**src/rtl/mips_pkg.sv**
```systemverilog
// Shared MIPS-subset definitions: opcodes, command-type codes, loader FSM
// state encoding and the instruction encoder used ahead of the write buffer.
package mips_pkg;

  localparam logic [5:0] OP_R  = 6'b000000;
  localparam logic [5:0] OP_LW = 6'b100011;
  localparam logic [5:0] OP_SW = 6'b101011;
  localparam logic [5:0] OP_JZ = 6'b000010;

  localparam logic [1:0] CMD_R  = 2'b00;
  localparam logic [1:0] CMD_JZ = 2'b01;
  localparam logic [1:0] CMD_SW = 2'b10;
  localparam logic [1:0] CMD_LW = 2'b11;

  localparam logic [1:0] ST_IDLE  = 2'd0;
  localparam logic [1:0] ST_LOAD  = 2'd1;
  localparam logic [1:0] ST_DRAIN = 2'd2;
  localparam logic [1:0] ST_DONE  = 2'd3;

  // JZ carries no rt: that field is forced to zero regardless of the input.
  function automatic logic [31:0] encode_instr(input logic [1:0]  cmd_type,
                                               input logic [4:0]  rs,
                                               input logic [4:0]  rt,
                                               input logic [4:0]  rd,
                                               input logic [5:0]  funct,
                                               input logic [15:0] imm);
    logic [31:0] word;
    case (cmd_type)
      CMD_R:   word = {OP_R, rs, rt, rd, 5'b00000, funct};
      CMD_JZ:  word = {OP_JZ, rs, 5'b00000, imm};
      CMD_SW:  word = {OP_SW, rs, rt, imm};
      default: word = {OP_LW, rs, rt, imm};
    endcase
    return word;
  endfunction

endpackage

```
**src/rtl/instr_fifo.sv**
```systemverilog
// Synchronous FIFO with full/empty flags; push is dropped when full and pop
// when empty, so the occupancy can never overflow or underflow.
module instr_fifo #(
  parameter int WIDTH = 32,
  parameter int DEPTH = 4
) (
  input  logic             clk,
  input  logic             rst,
  input  logic             push,
  input  logic             pop,
  input  logic [WIDTH-1:0] wdata,
  output logic [WIDTH-1:0] rdata,
  output logic             full,
  output logic             empty
);

  localparam int PW = $clog2(DEPTH);

  logic [WIDTH-1:0] mem_q [DEPTH];
  logic [PW-1:0]    wr_ptr_q;
  logic [PW-1:0]    rd_ptr_q;
  logic [PW:0]      count_q;
  logic             do_push;
  logic             do_pop;

  assign full    = (count_q == (PW+1)'(DEPTH));
  assign empty   = (count_q == '0);
  assign do_push = push && !full;
  assign do_pop  = pop && !empty;
  assign rdata   = mem_q[rd_ptr_q];

  always_ff @(posedge clk or posedge rst) begin
    if (rst) begin
      wr_ptr_q <= '0;
      rd_ptr_q <= '0;
      count_q  <= '0;
    end else begin
      if (do_push) wr_ptr_q <= wr_ptr_q + PW'(1);
      if (do_pop)  rd_ptr_q <= rd_ptr_q + PW'(1);
      case ({do_push, do_pop})
        2'b10:   count_q <= count_q + (PW+1)'(1);
        2'b01:   count_q <= count_q - (PW+1)'(1);
        default: count_q <= count_q;
      endcase
    end
  end

  // Storage needs no reset: the pointers alone define what is valid.
  always_ff @(posedge clk) begin
    if (do_push) mem_q[wr_ptr_q] <= wdata;
  end

endmodule

```
**src/rtl/instr_encoder_loader.sv**
```systemverilog
// Encodes incoming instruction commands, buffers them and streams them into
// instruction memory from a start address, honouring memory stalls.
module instr_encoder_loader
  import mips_pkg::*;
#(
  parameter int FIFO_DEPTH = 4,
  parameter int ADDR_W     = 8
) (
  input  logic              clk,
  input  logic              reset,
  input  logic              start,
  input  logic [ADDR_W-1:0] base_addr,
  input  logic              cmd_valid,
  output logic              cmd_ready,
  input  logic [1:0]        cmd_type,
  input  logic [4:0]        rs,
  input  logic [4:0]        rt,
  input  logic [4:0]        rd,
  input  logic [5:0]        funct,
  input  logic [15:0]       imm,
  input  logic              cmd_last,
  input  logic              imem_stall,
  output logic              imem_we,
  output logic [ADDR_W-1:0] imem_addr,
  output logic [31:0]       imem_wdata,
  output logic              done,
  output logic              wrapped,
  output logic [ADDR_W:0]   word_count
);

  logic [1:0]        state_q, state_d;
  logic [ADDR_W-1:0] addr_q;
  logic [ADDR_W:0]   wcount_q;
  logic              wrapped_q;
  logic              we_q;
  logic [ADDR_W-1:0] waddr_q;
  logic [31:0]       wdata_q;

  logic        fifo_full, fifo_empty;
  logic [31:0] fifo_rdata;
  logic [31:0] enc_word;
  logic        accept, pop, start_ok;

  assign enc_word  = encode_instr(cmd_type, rs, rt, rd, funct, imm);
  assign cmd_ready = (state_q == ST_LOAD) && !fifo_full;
  assign accept    = cmd_valid && cmd_ready;
  assign pop       = !fifo_empty && !imem_stall;
  assign start_ok  = start && ((state_q == ST_IDLE) || (state_q == ST_DONE));

  instr_fifo #(
    .WIDTH(32),
    .DEPTH(FIFO_DEPTH)
  ) u_fifo (
    .clk  (clk),
    .rst  (reset),
    .push (accept),
    .pop  (pop),
    .wdata(enc_word),
    .rdata(fifo_rdata),
    .full (fifo_full),
    .empty(fifo_empty)
  );

  always_comb begin
    state_d = state_q;
    case (state_q)
      ST_IDLE:  if (start_ok) state_d = ST_LOAD;
      ST_LOAD:  if (accept && cmd_last) state_d = ST_DRAIN;
      // An empty buffer here means the final word is being written this cycle.
      ST_DRAIN: if (fifo_empty) state_d = ST_DONE;
      default:  if (start_ok) state_d = ST_LOAD;
    endcase
  end

  always_ff @(posedge clk or posedge reset) begin
    if (reset) begin
      state_q   <= ST_IDLE;
      addr_q    <= '0;
      wcount_q  <= '0;
      wrapped_q <= 1'b0;
      we_q      <= 1'b0;
      waddr_q   <= '0;
      wdata_q   <= '0;
    end else begin
      state_q <= state_d;
      we_q    <= pop;
      if (pop) begin
        waddr_q <= addr_q;
        wdata_q <= fifo_rdata;
      end
      if (start_ok) begin
        addr_q    <= base_addr;
        wcount_q  <= '0;
        wrapped_q <= 1'b0;
      end else if (pop) begin
        addr_q   <= addr_q + ADDR_W'(1);
        wcount_q <= wcount_q + (ADDR_W+1)'(1);
        if (&addr_q) wrapped_q <= 1'b1;
      end
    end
  end

  assign imem_we    = we_q;
  assign imem_addr  = waddr_q;
  assign imem_wdata = wdata_q;
  assign done       = (state_q == ST_DONE);
  assign wrapped    = wrapped_q;
  assign word_count = wcount_q;

endmodule

```
**config.mk**
```make
export PLATFORM = asap7
export DESIGN_NAME = instr_encoder_loader
export DESIGN_NICKNAME = d
export VERILOG_FILES = /design/src/rtl/mips_pkg.sv /design/src/rtl/instr_fifo.sv /design/src/rtl/instr_encoder_loader.sv
export SDC_FILE = /design/constraint.sdc
export NUM_CORES = 1
export LEC_CHECK = 0
export BUFFER_PORTS_ARGS = -buffer_cell BUFx2_ASAP7_75t_R
export CORE_AREA = 1.2 1.2 16.5 18.2
export CORNER = BC
export DETAILED_ROUTE_END_ITERATION = 7
export DIE_AREA = 0 0 17.7 19.4
export PLACE_DENSITY = 0.76
export SLEW_MARGIN = 20
export SYNTH_ARGS = -nofsm -noshare
export SYNTH_HDL_FRONTEND = slang
export SYNTH_HIERARCHICAL = 1
export SYNTH_MINIMUM_KEEP_SIZE = 0
export SYNTH_SLANG_ARGS = --single-unit
```
**constraint.sdc**
```tcl
# times in ps, capacitances in fF
create_clock -name clk -period 290 [get_ports clk]
set_clock_uncertainty 20 [all_clocks]
set_input_delay 0 -clock clk [delete_from_list [all_inputs] [get_ports clk]]
set_output_delay 0 -clock clk [all_outputs]
set_load 1 [all_outputs]
```
==> run summary, run 1 <==
Synth top area share: 0.2729
Crit start category: register
Syn avg cell area: 0.1324 µm²
Sinks on Clock Net: 196
Dominant synthesized flop cell: DFFHQNx1
R2R Path Start: u_fifo/count_q[0]$_DFFE_PP0P_
Hold Fails Final Rpt: 0
Min Tclk post-route: 275.7 ps
Final slew viol count: 0
Placed insts: 1,290
Gr busiest metal: M3
Via density per instance: 6.435
Setup_tns: 0 ps
Num rows: 62
Endpoints failing setup: 0
Initial Utilization: 0.5365
Htree depth: 4
Sequential share of the synthesized area: 0.4614
IR drop worst, VDD: 11.59 mV
Pint: 3814 µW
Outcome: finished, final reports clean
Post-CTS setup buffers: 0
Setup WS pre-CTS: 24.74 ps
Vert. Die Dim: 19.40 µm
Yosys warning count: 33
TritonCTS Buffers: 17
Die area: 343.4 µm²
Detail Placement HPWL: 1.677 mm
Post-synth top area cell: DFFHQNx1
Hold Startpoint: imm[14]
Worst skew pair latency: 65 ps
Fin crit share: 0.9508
Critical Path End Type: register
Routed vias: 10,340
Gr usage total: 0.1002
Routability-driven placement congestion ratio: 0.5317
M2 GRT Util: 0.2143
First-pass GRT wire length: 4.602 mm
Clk pwr share: 0.141
Worst-path fanout max: 24
Cell area power density: 33,580 nW/µm²
Root Driver: BUFx4
Largest net degree at the start of global routing: 73
Initial DRC Count: 212
GRT Residual Overflow: 0
Vias in the first global route: 9,757
Post-Syn Instances: 1,033
Chip Width: 17.70 µm
RSZ-0062 raised after global routing: no
Inserted Diodes: 0
Gate power share: 0.481
Reg2reg setup slack: 14 ps
Rel. slew slack: 0.5850
Clock buffer depth: 2
NetSw: 2014 µW
Switching share of power: 0.3456
Final ANT Viol Nets: 0
CTS tree: built
Main area contributors after synthesis: DFFHQNx1 27%, DFFASRHQNx1 19%, AO21x1 8.0%, NOR2x1 6.6%, OA21x2 5.5%
DRC: 0
M4 routed WL: 193 µm
Pleak: 0.09757 µW
Final instance area: 173.5 µm²
Yosys reg bits: 196
Synthesized cell area: 136.8 µm²
Routed length on M3: 1.558 mm
Crit path required time: 329 ps
Crit. Startpoint: u_fifo/count_q[0]$_DFFE_PP0P_
Final setup margin: 14.27 ps
Share of layout cells above drive strength 1: 0.4511
Peak Freq: 3627 MHz
Routing usage on M3: 0.2219
Wire per inst: 1.805 µm
Total Wirelength: 2.901 mm
# IOs: 106
Nets: 1,523
Crit path DAT: 315 ps
M2 Routed Length: 1.066 mm
# port buffers: 105
Seq pwr share: 0.378
Fraction of registers with async set or reset after synthesis: 0.3469
Worst Hold Class: in -> reg
Crit Path Class: reg -> reg
Tightest Pin Transition: 132.8 ps
Syn-to-layout area delta: 26.90%
Cell Count, Final, Fillers Out: 1,607
CTS clock-pin slew for the worst setup and hold paths: 16 ps
Fill cells: 1,201
Area after DPL: 146.2 µm²
1st-pass router iterations: 4
Global Route M4 Usage: 0.02122
Total of max-cap violations: 0
Core area: 254.9 µm²
Synth cell types: 28
registers in the layout, indices dropped and copies added (netlist names):
name	cells
imem_wdata	32
u_fifo/rd_ptr_q	2
imem_we	1
u_fifo/count_q	3
addr_q	8
u_fifo/mem_q	128
u_fifo/wr_ptr_q	2
wrapped	1
word_count	9
state_q	2
imem_addr	8
power by group through the flow:
stage	sequential, µW	combinational [µW]	clock (µW)
after floorplan	2200	2350	0
after global placement	2220	2560	0
after detailed placement	2230	2580	0
after CTS	2200	2770	823
after global routing	2220	2930	854
final	2200	2810	822
Yosys cell counts, drive strengths merged, types with 5 or more instances:
master     count
AO21         183
NAND2         84
AND3          52
AND2          28
XOR2           5
OAI21          5
XNOR2          8
OR3           39
OA21          74
NOR2         103
DFFHQN       128
INV          130
BUF           73
DFFASRHQN     68
OA211         38
cell type report:
type                       instances  area (µm²)  area share
sequential                       196       63.10      0.3636
multi-input combinational        631       59.66      0.3438
timing repair buffer             418       31.58      0.1820
inverter                         130       5.715     0.03293
tap                              124       3.616     0.02084
clock buffer                      18       3.441     0.01983
tie                               76       3.324     0.01915
clock inverter                    14       3.106     0.01789
per-stage QoR:
step | util | hold WS (ps) | power (µW)
6_report | 0.6808 | 2.363 | 5828
5_1_grt | 0.6808 | 0.1875 | 6007
4_1_cts | 0.6759 | -38.38 | 5795
3_5_place_dp | 0.5736 | -8.367 | 4805
3_3_place_gp | 0.5736 | -8.134 | 4780
2_1_floorplan | - | -22.56 | 4546
what timing repair did:
item,in CTS,in global routing
endpoints found under the hold margin,241,7
hold buffers,268,17
resized for setup,0,0
endpoints found under the setup margin,0,0
kinds of logic (layout without fill, tap and decap cells):
kind of cell / count (synthesis) / count (layout) / synth area share
other: 3 / 76 / 0.0009595
flip-flops: 196 / 196 / 0.4614
AND/OR/NAND/NOR: 317 / 317 / 0.2049
buffers and inverters: 203 / 580 / 0.1014
XOR/XNOR: 13 / 13 / 0.01535
AO/OA/AOI/OAI: 301 / 301 / 0.2160
layout by cell type (no fill, tap or decap), types with 7 or more instances in the layout:
cell         instances
AND3x1              51
XNOR2x2              7
AO21x1             125
TIEHIx1             68
BUFx6f              12
DFFHQNx1           128
BUFx2              391
OA211x2             38
NAND2x1             82
BUFx3               16
OR3x1               39
NOR2x1             103
AO21x2              58
DFFASRHQNx1         68
TIELOx1              8
AND2x2              28
BUFx10              16
OA21x2              74
INVx1              128
final timing paths:
kind	to	cells past startpoint
worst max-delay path	u_fifo/mem_q[0][11]$_DFFE_PP_	10
worst min-delay path	u_fifo/mem_q[1][14]$_DFFE_PP_	8
worst max register to register	u_fifo/mem_q[0][11]$_DFFE_PP_	10
worst min register to register	u_fifo/mem_q[1][0]$_DFFE_PP_	2
max in group asynchronous	addr_q[7]$_DFFE_PP0P_	8
min in group asynchronous	u_fifo/count_q[2]$_DFFE_PP0P_	9
routing by layer:
layer	vias to the layer above	share of wire
M3	507	0.54
M6	0	0
M2	5601	0.37
M4	85	0.067
M1	4148	-
M7	-	0
M5	0	0.028
critical path, cell delays in order (launching register included):
cell and delay [ps]:
DFFASRHQNx1 50, NAND2x2 19, NOR2x1 14, NOR2x1 14, AND3x1 25, AND2x2 18
OA211x2 34, BUFx6f 25, NOR2x1 12, AO21x1 17, BUFx2 14
Note: power is estimated with default switching activity, not from simulation.
==> inputs of run 2 (changes only) <==
GPL_TIMING_DRIVEN = 0   (was not set)
==> run 2 against run 1 <==
- first-iteration DRC count down 34%
- clock power is 23% higher
- die area did not move
- critical endpoint is now addr_q[7]$_DFFE_PP0P_
- largest power group unchanged
- highest routed layer unchanged
==> run summary, run 2 (same netlist as run 1, synthesis figures left out) <==
First-pass GRT wire length: 5.074 mm
Crit path required time: 318 ps
Nets: 1,569
Share of layout cells above drive strength 1: 0.4676
Syn-to-layout area delta: 31.64%
RSZ-0062 raised after global routing: no
Peak Freq: 3537 MHz
1st-pass router iterations: 4
Total of max-cap violations: 0
Vert. Die Dim: 19.40 µm
Setup WS pre-CTS: -8.569 ps
Total Wirelength: 3.192 mm
Hold Fails Final Rpt: 0
Final slew viol count: 0
Worst path bufs/invs: 3
Gr usage total: 0.1122
CTS clock-pin slew for the worst setup and hold paths: 14 ps
CP delay by family, top: simple AND/OR/NAND/NOR gates
DRC: 0
Vias in the first global route: 10,240
TritonCTS Buffers: 17
Crit Path Class: reg -> reg
Root Driver: BUFx4
Cell area power density: 34,280 nW/µm²
Wire per inst: 1.931 µm
Reg2reg setup slack: 7 ps
Core area: 254.9 µm²
Worst skew pair latency: 65 ps
Routability-driven placement congestion ratio: 0.5579
Num rows: 62
M2 Routed Length: 1.169 mm
Inserted Diodes: 0
Setup_tns: 0 ps
Routed vias: 10,790
IR drop worst, VDD: 10.58 mV
Min Tclk post-route: 282.8 ps
Largest net degree at the start of global routing: 29
CTS tree: built
Outcome: finished, final reports clean
Critical Path End Type: register
Clock buffer depth: 2
Fin crit share: 0.9750
Final ANT Viol Nets: 0
R2r worst-path depth: 8
Detail Placement HPWL: 1.976 mm
GRT Residual Overflow: 0
Hold EP: state_q[1]$_DFFE_PP0P_
R2R Path Start: u_fifo/count_q[2]$_DFFE_PP0P_
Rel. slew slack: 0.8219
Via density per instance: 6.525
Final instance area: 180.0 µm²
Commonest cells after routing, fill and taps aside: 428 x BUFx2, 128 x INVx1, 128 x DFFHQNx1
Hold Startpoint: cmd_last
Crit path DAT: 311 ps
Tightest Pin Transition: 56.99 ps
# IOs: 106
Initial DRC Count: 139
Htree depth: 4
Max incr delay on CP: 49 ps
Reg-to-reg endpoint: addr_q[7]$_DFFE_PP0P_
Initial Utilization: 0.5365
Max reg flops: 128
Pwr Total: 6172 µW
Sinks on Clock Net: 196
Chip Width: 17.70 µm
Worst-path fanout max: 10
Pleak: 0.1056 µW
Hold Crit Depth: 8
M4 routed WL: 253 µm
Final setup margin: 7.241 ps
Slowest CP cell: OR5x1
Commonest non-fill, non-tap cell in the layout: BUFx2
Endpoints failing setup: 0
CP Cell Sequence: BUFx2, AND3x1, BUFx2, BUFx6f, OR5x1, OR5x1, XOR2x2, AO21x1
Largest Register: u_fifo/mem_q
Crit start category: register
Area after DPL: 151.7 µm²
# port buffers: 103
Routed length on M3: 1.679 mm
Die area: 343.4 µm²
Worst Hold Class: in -> reg
## run 2: changes by cell type in the layout (fill, tap and decap cells not counted), moves of 2 or more
cell | previous run | this run
BUFx12 | 0 | 3
BUFx12f | 0 | 9
BUFx16f | 0 | 2
BUFx2 | 391 | 428
BUFx24 | 0 | 4
BUFx3 | 16 | 9
BUFx6f | 12 | 16
CKINVDCx6p67 | 3 | 1
INVx6 | 4 | 1
## run 2: tightest hold or removal path: stages
cell and delay [ps]:
BUFx2 11, BUFx2 12, BUFx2 12, BUFx2 12, AND3x1 10, BUFx2 13
OA21x2 16, BUFx2 12
## run 2: how the worst max path moves through the flow
| stage | from | endpoint | slack [ps] | depth (start not counted) |
|---|---|---|---|---|
| final | u_fifo/count_q[2]$_DFFE_PP0P_ | addr_q[7]$_DFFE_PP0P_ | 7 | 8 |
| after global routing | u_fifo/count_q[0]$_DFFE_PP0P_ | u_fifo/mem_q[2][19]$_DFFE_PP_ | 2 | 12 |
| after CTS | u_fifo/count_q[2]$_DFFE_PP0P_ | u_fifo/count_q[2]$_DFFE_PP0P_ | 0.9 | 10 |
| after detailed placement | u_fifo/count_q[2]$_DFFE_PP0P_ | u_fifo/count_q[2]$_DFFE_PP0P_ | -9 | 10 |
| after global placement | u_fifo/count_q[2]$_DFFE_PP0P_ | u_fifo/count_q[2]$_DFFE_PP0P_ | -8 | 10 |
| after floorplan | u_fifo/count_q[2]$_DFFE_PP0P_ | u_fifo/count_q[2]$_DFFE_PP0P_ | 12 | 10 |
## run 2: what timing repair did
action,CTS,global route
hold endpoints to repair,249,5
hold buffers,274,11
pin swaps,0,0
endpoints found under the setup margin,4,13
gates resized for setup,2,3
setup buffers,0,1
## run 2: report_power, final
group	total [µW]	switching (µW)	leakage [µW]	internal, µW
registers	2190	320	0.0280	1870
logic	2970	1310	0.0712	1650
clock network	1010	408	0.00640	607
total	6170	2040	0.106	4130
## run 2: metrics by stage
stage / cells / hold WS, ps / util
finish: 1653 / 3.109 / 0.7062
global route: 1653 / 1.558 / 0.7062
CTS: 1641 / -28.60 / 0.7024
detailed placement: 1335 / -8.000 / 0.5952
global placement: 1333 / -8.851 / 0.5927
floorplan: 1106 / -22.56 / -
## run 2: per-layer routing
metal  vias up  GRT usage  part of all wire
M1        4241          -                 -
M2        5823     0.2490              0.37
M3         638     0.2467              0.53
M4          83    0.01731             0.079
M5           0    0.02877             0.029
M6           0          0                 0
M7           -          0                 0
## run 2: area by class of cell
class | count | area [µm²]
multi-input cells | 631 | 59.66
plain buffers | 73 | 8.252
flip-flops and latches | 196 | 63.10
tie cells | 76 | 3.324
fillers | 1258 | 74.88
well taps | 124 | 3.616
repair buffers | 391 | 29.07
clock buffers | 25 | 5.934
inverters | 130 | 5.715
clock inverters | 7 | 1.356
==> inputs of run 3 (changes only) <==
--- a/config.mk
+++ b/config.mk
@@ -6,9 +6,10 @@
 export NUM_CORES = 1
 export LEC_CHECK = 0
+export ABC_AREA = 1
 export BUFFER_PORTS_ARGS = -buffer_cell BUFx2_ASAP7_75t_R
-export CORE_AREA = 1.2 1.2 16.5 18.2
+export CORE_AREA = 1.2 1.2 16.3 18
 export CORNER = BC
 export DETAILED_ROUTE_END_ITERATION = 7
-export DIE_AREA = 0 0 17.7 19.4
+export DIE_AREA = 0 0 17.5 19.2
 export GPL_TIMING_DRIVEN = 0
 export PLACE_DENSITY = 0.76
==> constraint.sdc (replaced) <==
# times in ps, capacitances in fF
create_clock -name clk -period 290 [get_ports clk]
set_clock_uncertainty 20 [all_clocks]
set_input_delay 29 -clock clk [delete_from_list [all_inputs] [get_ports clk]]
set_output_delay 29 -clock clk [all_outputs]
set_load 1 [all_outputs]
==> run 3 against run 2 <==
- register-to-register slack better by 9.8 ps
- sequential cell count unchanged
- non-clock buffer count down 140
- synthesized cell count down 3.6%
- critical endpoint is now u_fifo/mem_q[0][5]$_DFFE_PP_
- largest cell class unchanged
- highest routed layer unchanged
==> run summary, run 3 <==
Crit path required time: 325 ps
CP Cell Sequence: NAND2x2, NOR2x1, NOR2x1, AND2x2, OAI21x1, BUFx6f, NOR2x2, BUFx2, AO21x1, BUFx2
Chip Width: 17.50 µm
Most numerous cell in the Yosys netlist: AO21x1
Switching share of power: 0.3489
Slowest CP cell: DFFASRHQNx1
Clock buffer depth: 2
Pleak: 0.08926 µW
Vert. Die Dim: 19.20 µm
Setup WS pre-CTS: -17.06 ps
Initial DRC Count: 175
Yosys reg bits: 196
Fin crit share: 0.9413
Post-synth top area cell: DFFHQNx1
Most frequent cells after synthesis: 317 x AO21x1, 191 x NOR2x1, 128 x DFFHQNx1
Via density per instance: 6.396
Max incr delay on CP: 51 ps
Total of max-cap violations: 0
Rel. slew slack: 0.6963
Final ANT Viol Nets: 0
Die area: 336.0 µm²
Sequential share of the synthesized area: 0.4748
Share of layout cells above drive strength 1: 0.3070
Endpoints failing setup: 0
Worst skew pair latency: 64 ps
CTS clock-pin slew for the worst setup and hold paths: 15 ps
Largest Register: u_fifo/mem_q
Nets: 1,405
Initial Utilization: 0.5376
Cell Count, Final, Fillers Out: 1,487
# port buffers: 105
Num rows: 61
Cell area power density: 35,860 nW/µm²
Post-Syn Instances: 996
Fill cells: 1,359
DRC: 0
Vias in the first global route: 9,102
Sinks on Clock Net: 196
Commonest non-fill, non-tap cell in the layout: AO21x1
Gr usage total: 0.1000
TritonCTS Buffers: 17
Worst-path fanout max: 10
Crit path DAT: 308 ps
Htree depth: 4
GRT Residual Overflow: 0
Seq pwr share: 0.385
IR drop worst, VDD: 11.98 mV
Fraction of registers with async set or reset after synthesis: 0.3469
Clk pwr share: 0.155
Tightest Pin Transition: 97.19 ps
Synth cell types: 31
Largest net degree at the start of global routing: 36
Syn-to-layout area delta: 24.91%
Layout Utilization: 0.6715
Placed insts: 1,297
Final setup margin: 17.03 ps
Routed vias: 9,511
Worst Hold Class: in -> reg
Dominant synthesized flop cell: DFFHQNx1
Routability-driven placement congestion ratio: 0.5596
Gate power share: 0.459
Outcome: finished, final reports clean
Crit start category: register
Inserted Diodes: 0
Synthesized cell area: 132.9 µm²
Min Tclk post-route: 273.0 ps
Core area: 247.2 µm²
NetSw: 2077 µW
RSZ-0062 raised after global routing: no
Peak Freq: 3663 MHz
Crit Path Class: reg -> reg
Critical Path End Type: register
Main area contributors after synthesis: DFFHQNx1 28%, AO21x1 21%, DFFASRHQNx1 19%, NOR2x1 13%, NAND2x1 3.6%
Setup_tns: 0 ps
# IOs: 106
Seq. cell area: 63.10 µm²
Syn avg cell area: 0.1334 µm²
Pint: 3876 µW
Synth top area share: 0.2808
Final slew viol count: 0
Root Driver: BUFx4
Detail Placement HPWL: 1.926 mm
1st-pass router iterations: 4
Hold Fails Final Rpt: 0
Yosys warning count: 33
Multi-input gate area: 60.19 µm²
Wire per inst: 1.832 µm
Total Wirelength: 2.724 mm
First-pass GRT wire length: 4.346 mm
CTS tree: built
Max reg flops: 128
Commonest cells after routing, fill and taps aside: 317 x AO21x1, 294 x BUFx2, 191 x NOR2x1
## run 3: cell count changes after synthesis, sizes merged, moves of 38 or more
cell / before / now
AO21: 183 / 317
OR3: 39 / 0
NOR2: 103 / 199
INV: 130 / 82
AND3: 52 / 6
OA21: 74 / 11
OA211: 38 / 0
## run 3: what timing repair did
action | 4_1_cts | 5_1_grt
setup buffers | 1 | 2
resized for setup | 1 | 0
endpoints found under the setup margin | 4 | 5
endpoints found under the hold margin | 166 | 0
hold buffers | 156 | 0
pin swaps | 0 | 0
## run 3: through the flow
step | power, µW | hold slack, ps | instance area (µm²)
CTS | 5948 | 0.08832 | 165.9
global placement | 4876 | 19.24 | 147.3
detailed placement | 4905 | 19.54 | 147.7
floorplan | 4490 | 6.443 | 136.1
global route | 6151 | 0.09684 | 166.0
finish | 5953 | 2.970 | 166.0
## run 3: worst paths after layout
path                                               startpoint                              to  slack (ps)  cells after the start
max in group asynchronous                               reset       imem_wdata[5]$_DFFE_PP0P_         167                      7
min in group asynchronous                               reset  u_fifo/rd_ptr_q[0]$_DFFE_PP0P_          10                      7
worst min register to register      word_count[7]$_DFFE_PP0P_       word_count[7]$_DFFE_PP0P_          19                      1
worst min-delay path                                    rd[1]   u_fifo/mem_q[3][12]$_DFFE_PP_           3                      5
worst max register to register  u_fifo/count_q[0]$_DFFE_PP0P_    u_fifo/mem_q[0][5]$_DFFE_PP_          17                     10
worst max-delay path            u_fifo/count_q[0]$_DFFE_PP0P_    u_fifo/mem_q[0][5]$_DFFE_PP_          17                     10
## run 3: layer usage
layer  global-route usage  wire, µm  vias to the layer above
M7                      0         0                        -
M6                      0         0                        0
M5                0.02272        62                        0
M4                0.02207       252                       58
M3                 0.2112      1372                      492
M2                 0.2312      1037                     5101
M1                      -         -                     3860
## run 3: power groups by stage
stage	sequential (µW)	clock (µW)	combinational, µW
after global routing	2320	959	2870
after CTS	2290	928	2730
after detailed placement	2320	0	2580
after global placement	2320	0	2560
after floorplan	2290	0	2200
final	2290	925	2730
## run 3: layout make-up
cell class	count	area share
clock inverters	11	0.01133
flip-flops and latches	196	0.3801
multi-input cells	655	0.3625
plain buffers	59	0.03451
repair buffers	265	0.1181
tie cells	76	0.02002
inverters	82	0.02239
clock buffers	21	0.02960
well taps	122	0.02143
## run 3: critical path: cells and delay by family, from the launching register on
kind | cells | cell delay, ps
flip-flops | 1 | 51
buffers and inverters | 3 | 64
AO/OA/AOI/OAI | 2 | 28
AND/OR/NAND/NOR | 5 | 91
## run 3: cells by family after synthesis
family / synth area share
buf+inv: 0.07141
other cells: 0.0009873
simple gates: 0.1983
compound gates: 0.2401
xor+xnor: 0.01338
fa+ha+maj: 0.0009873
flops: 0.4748
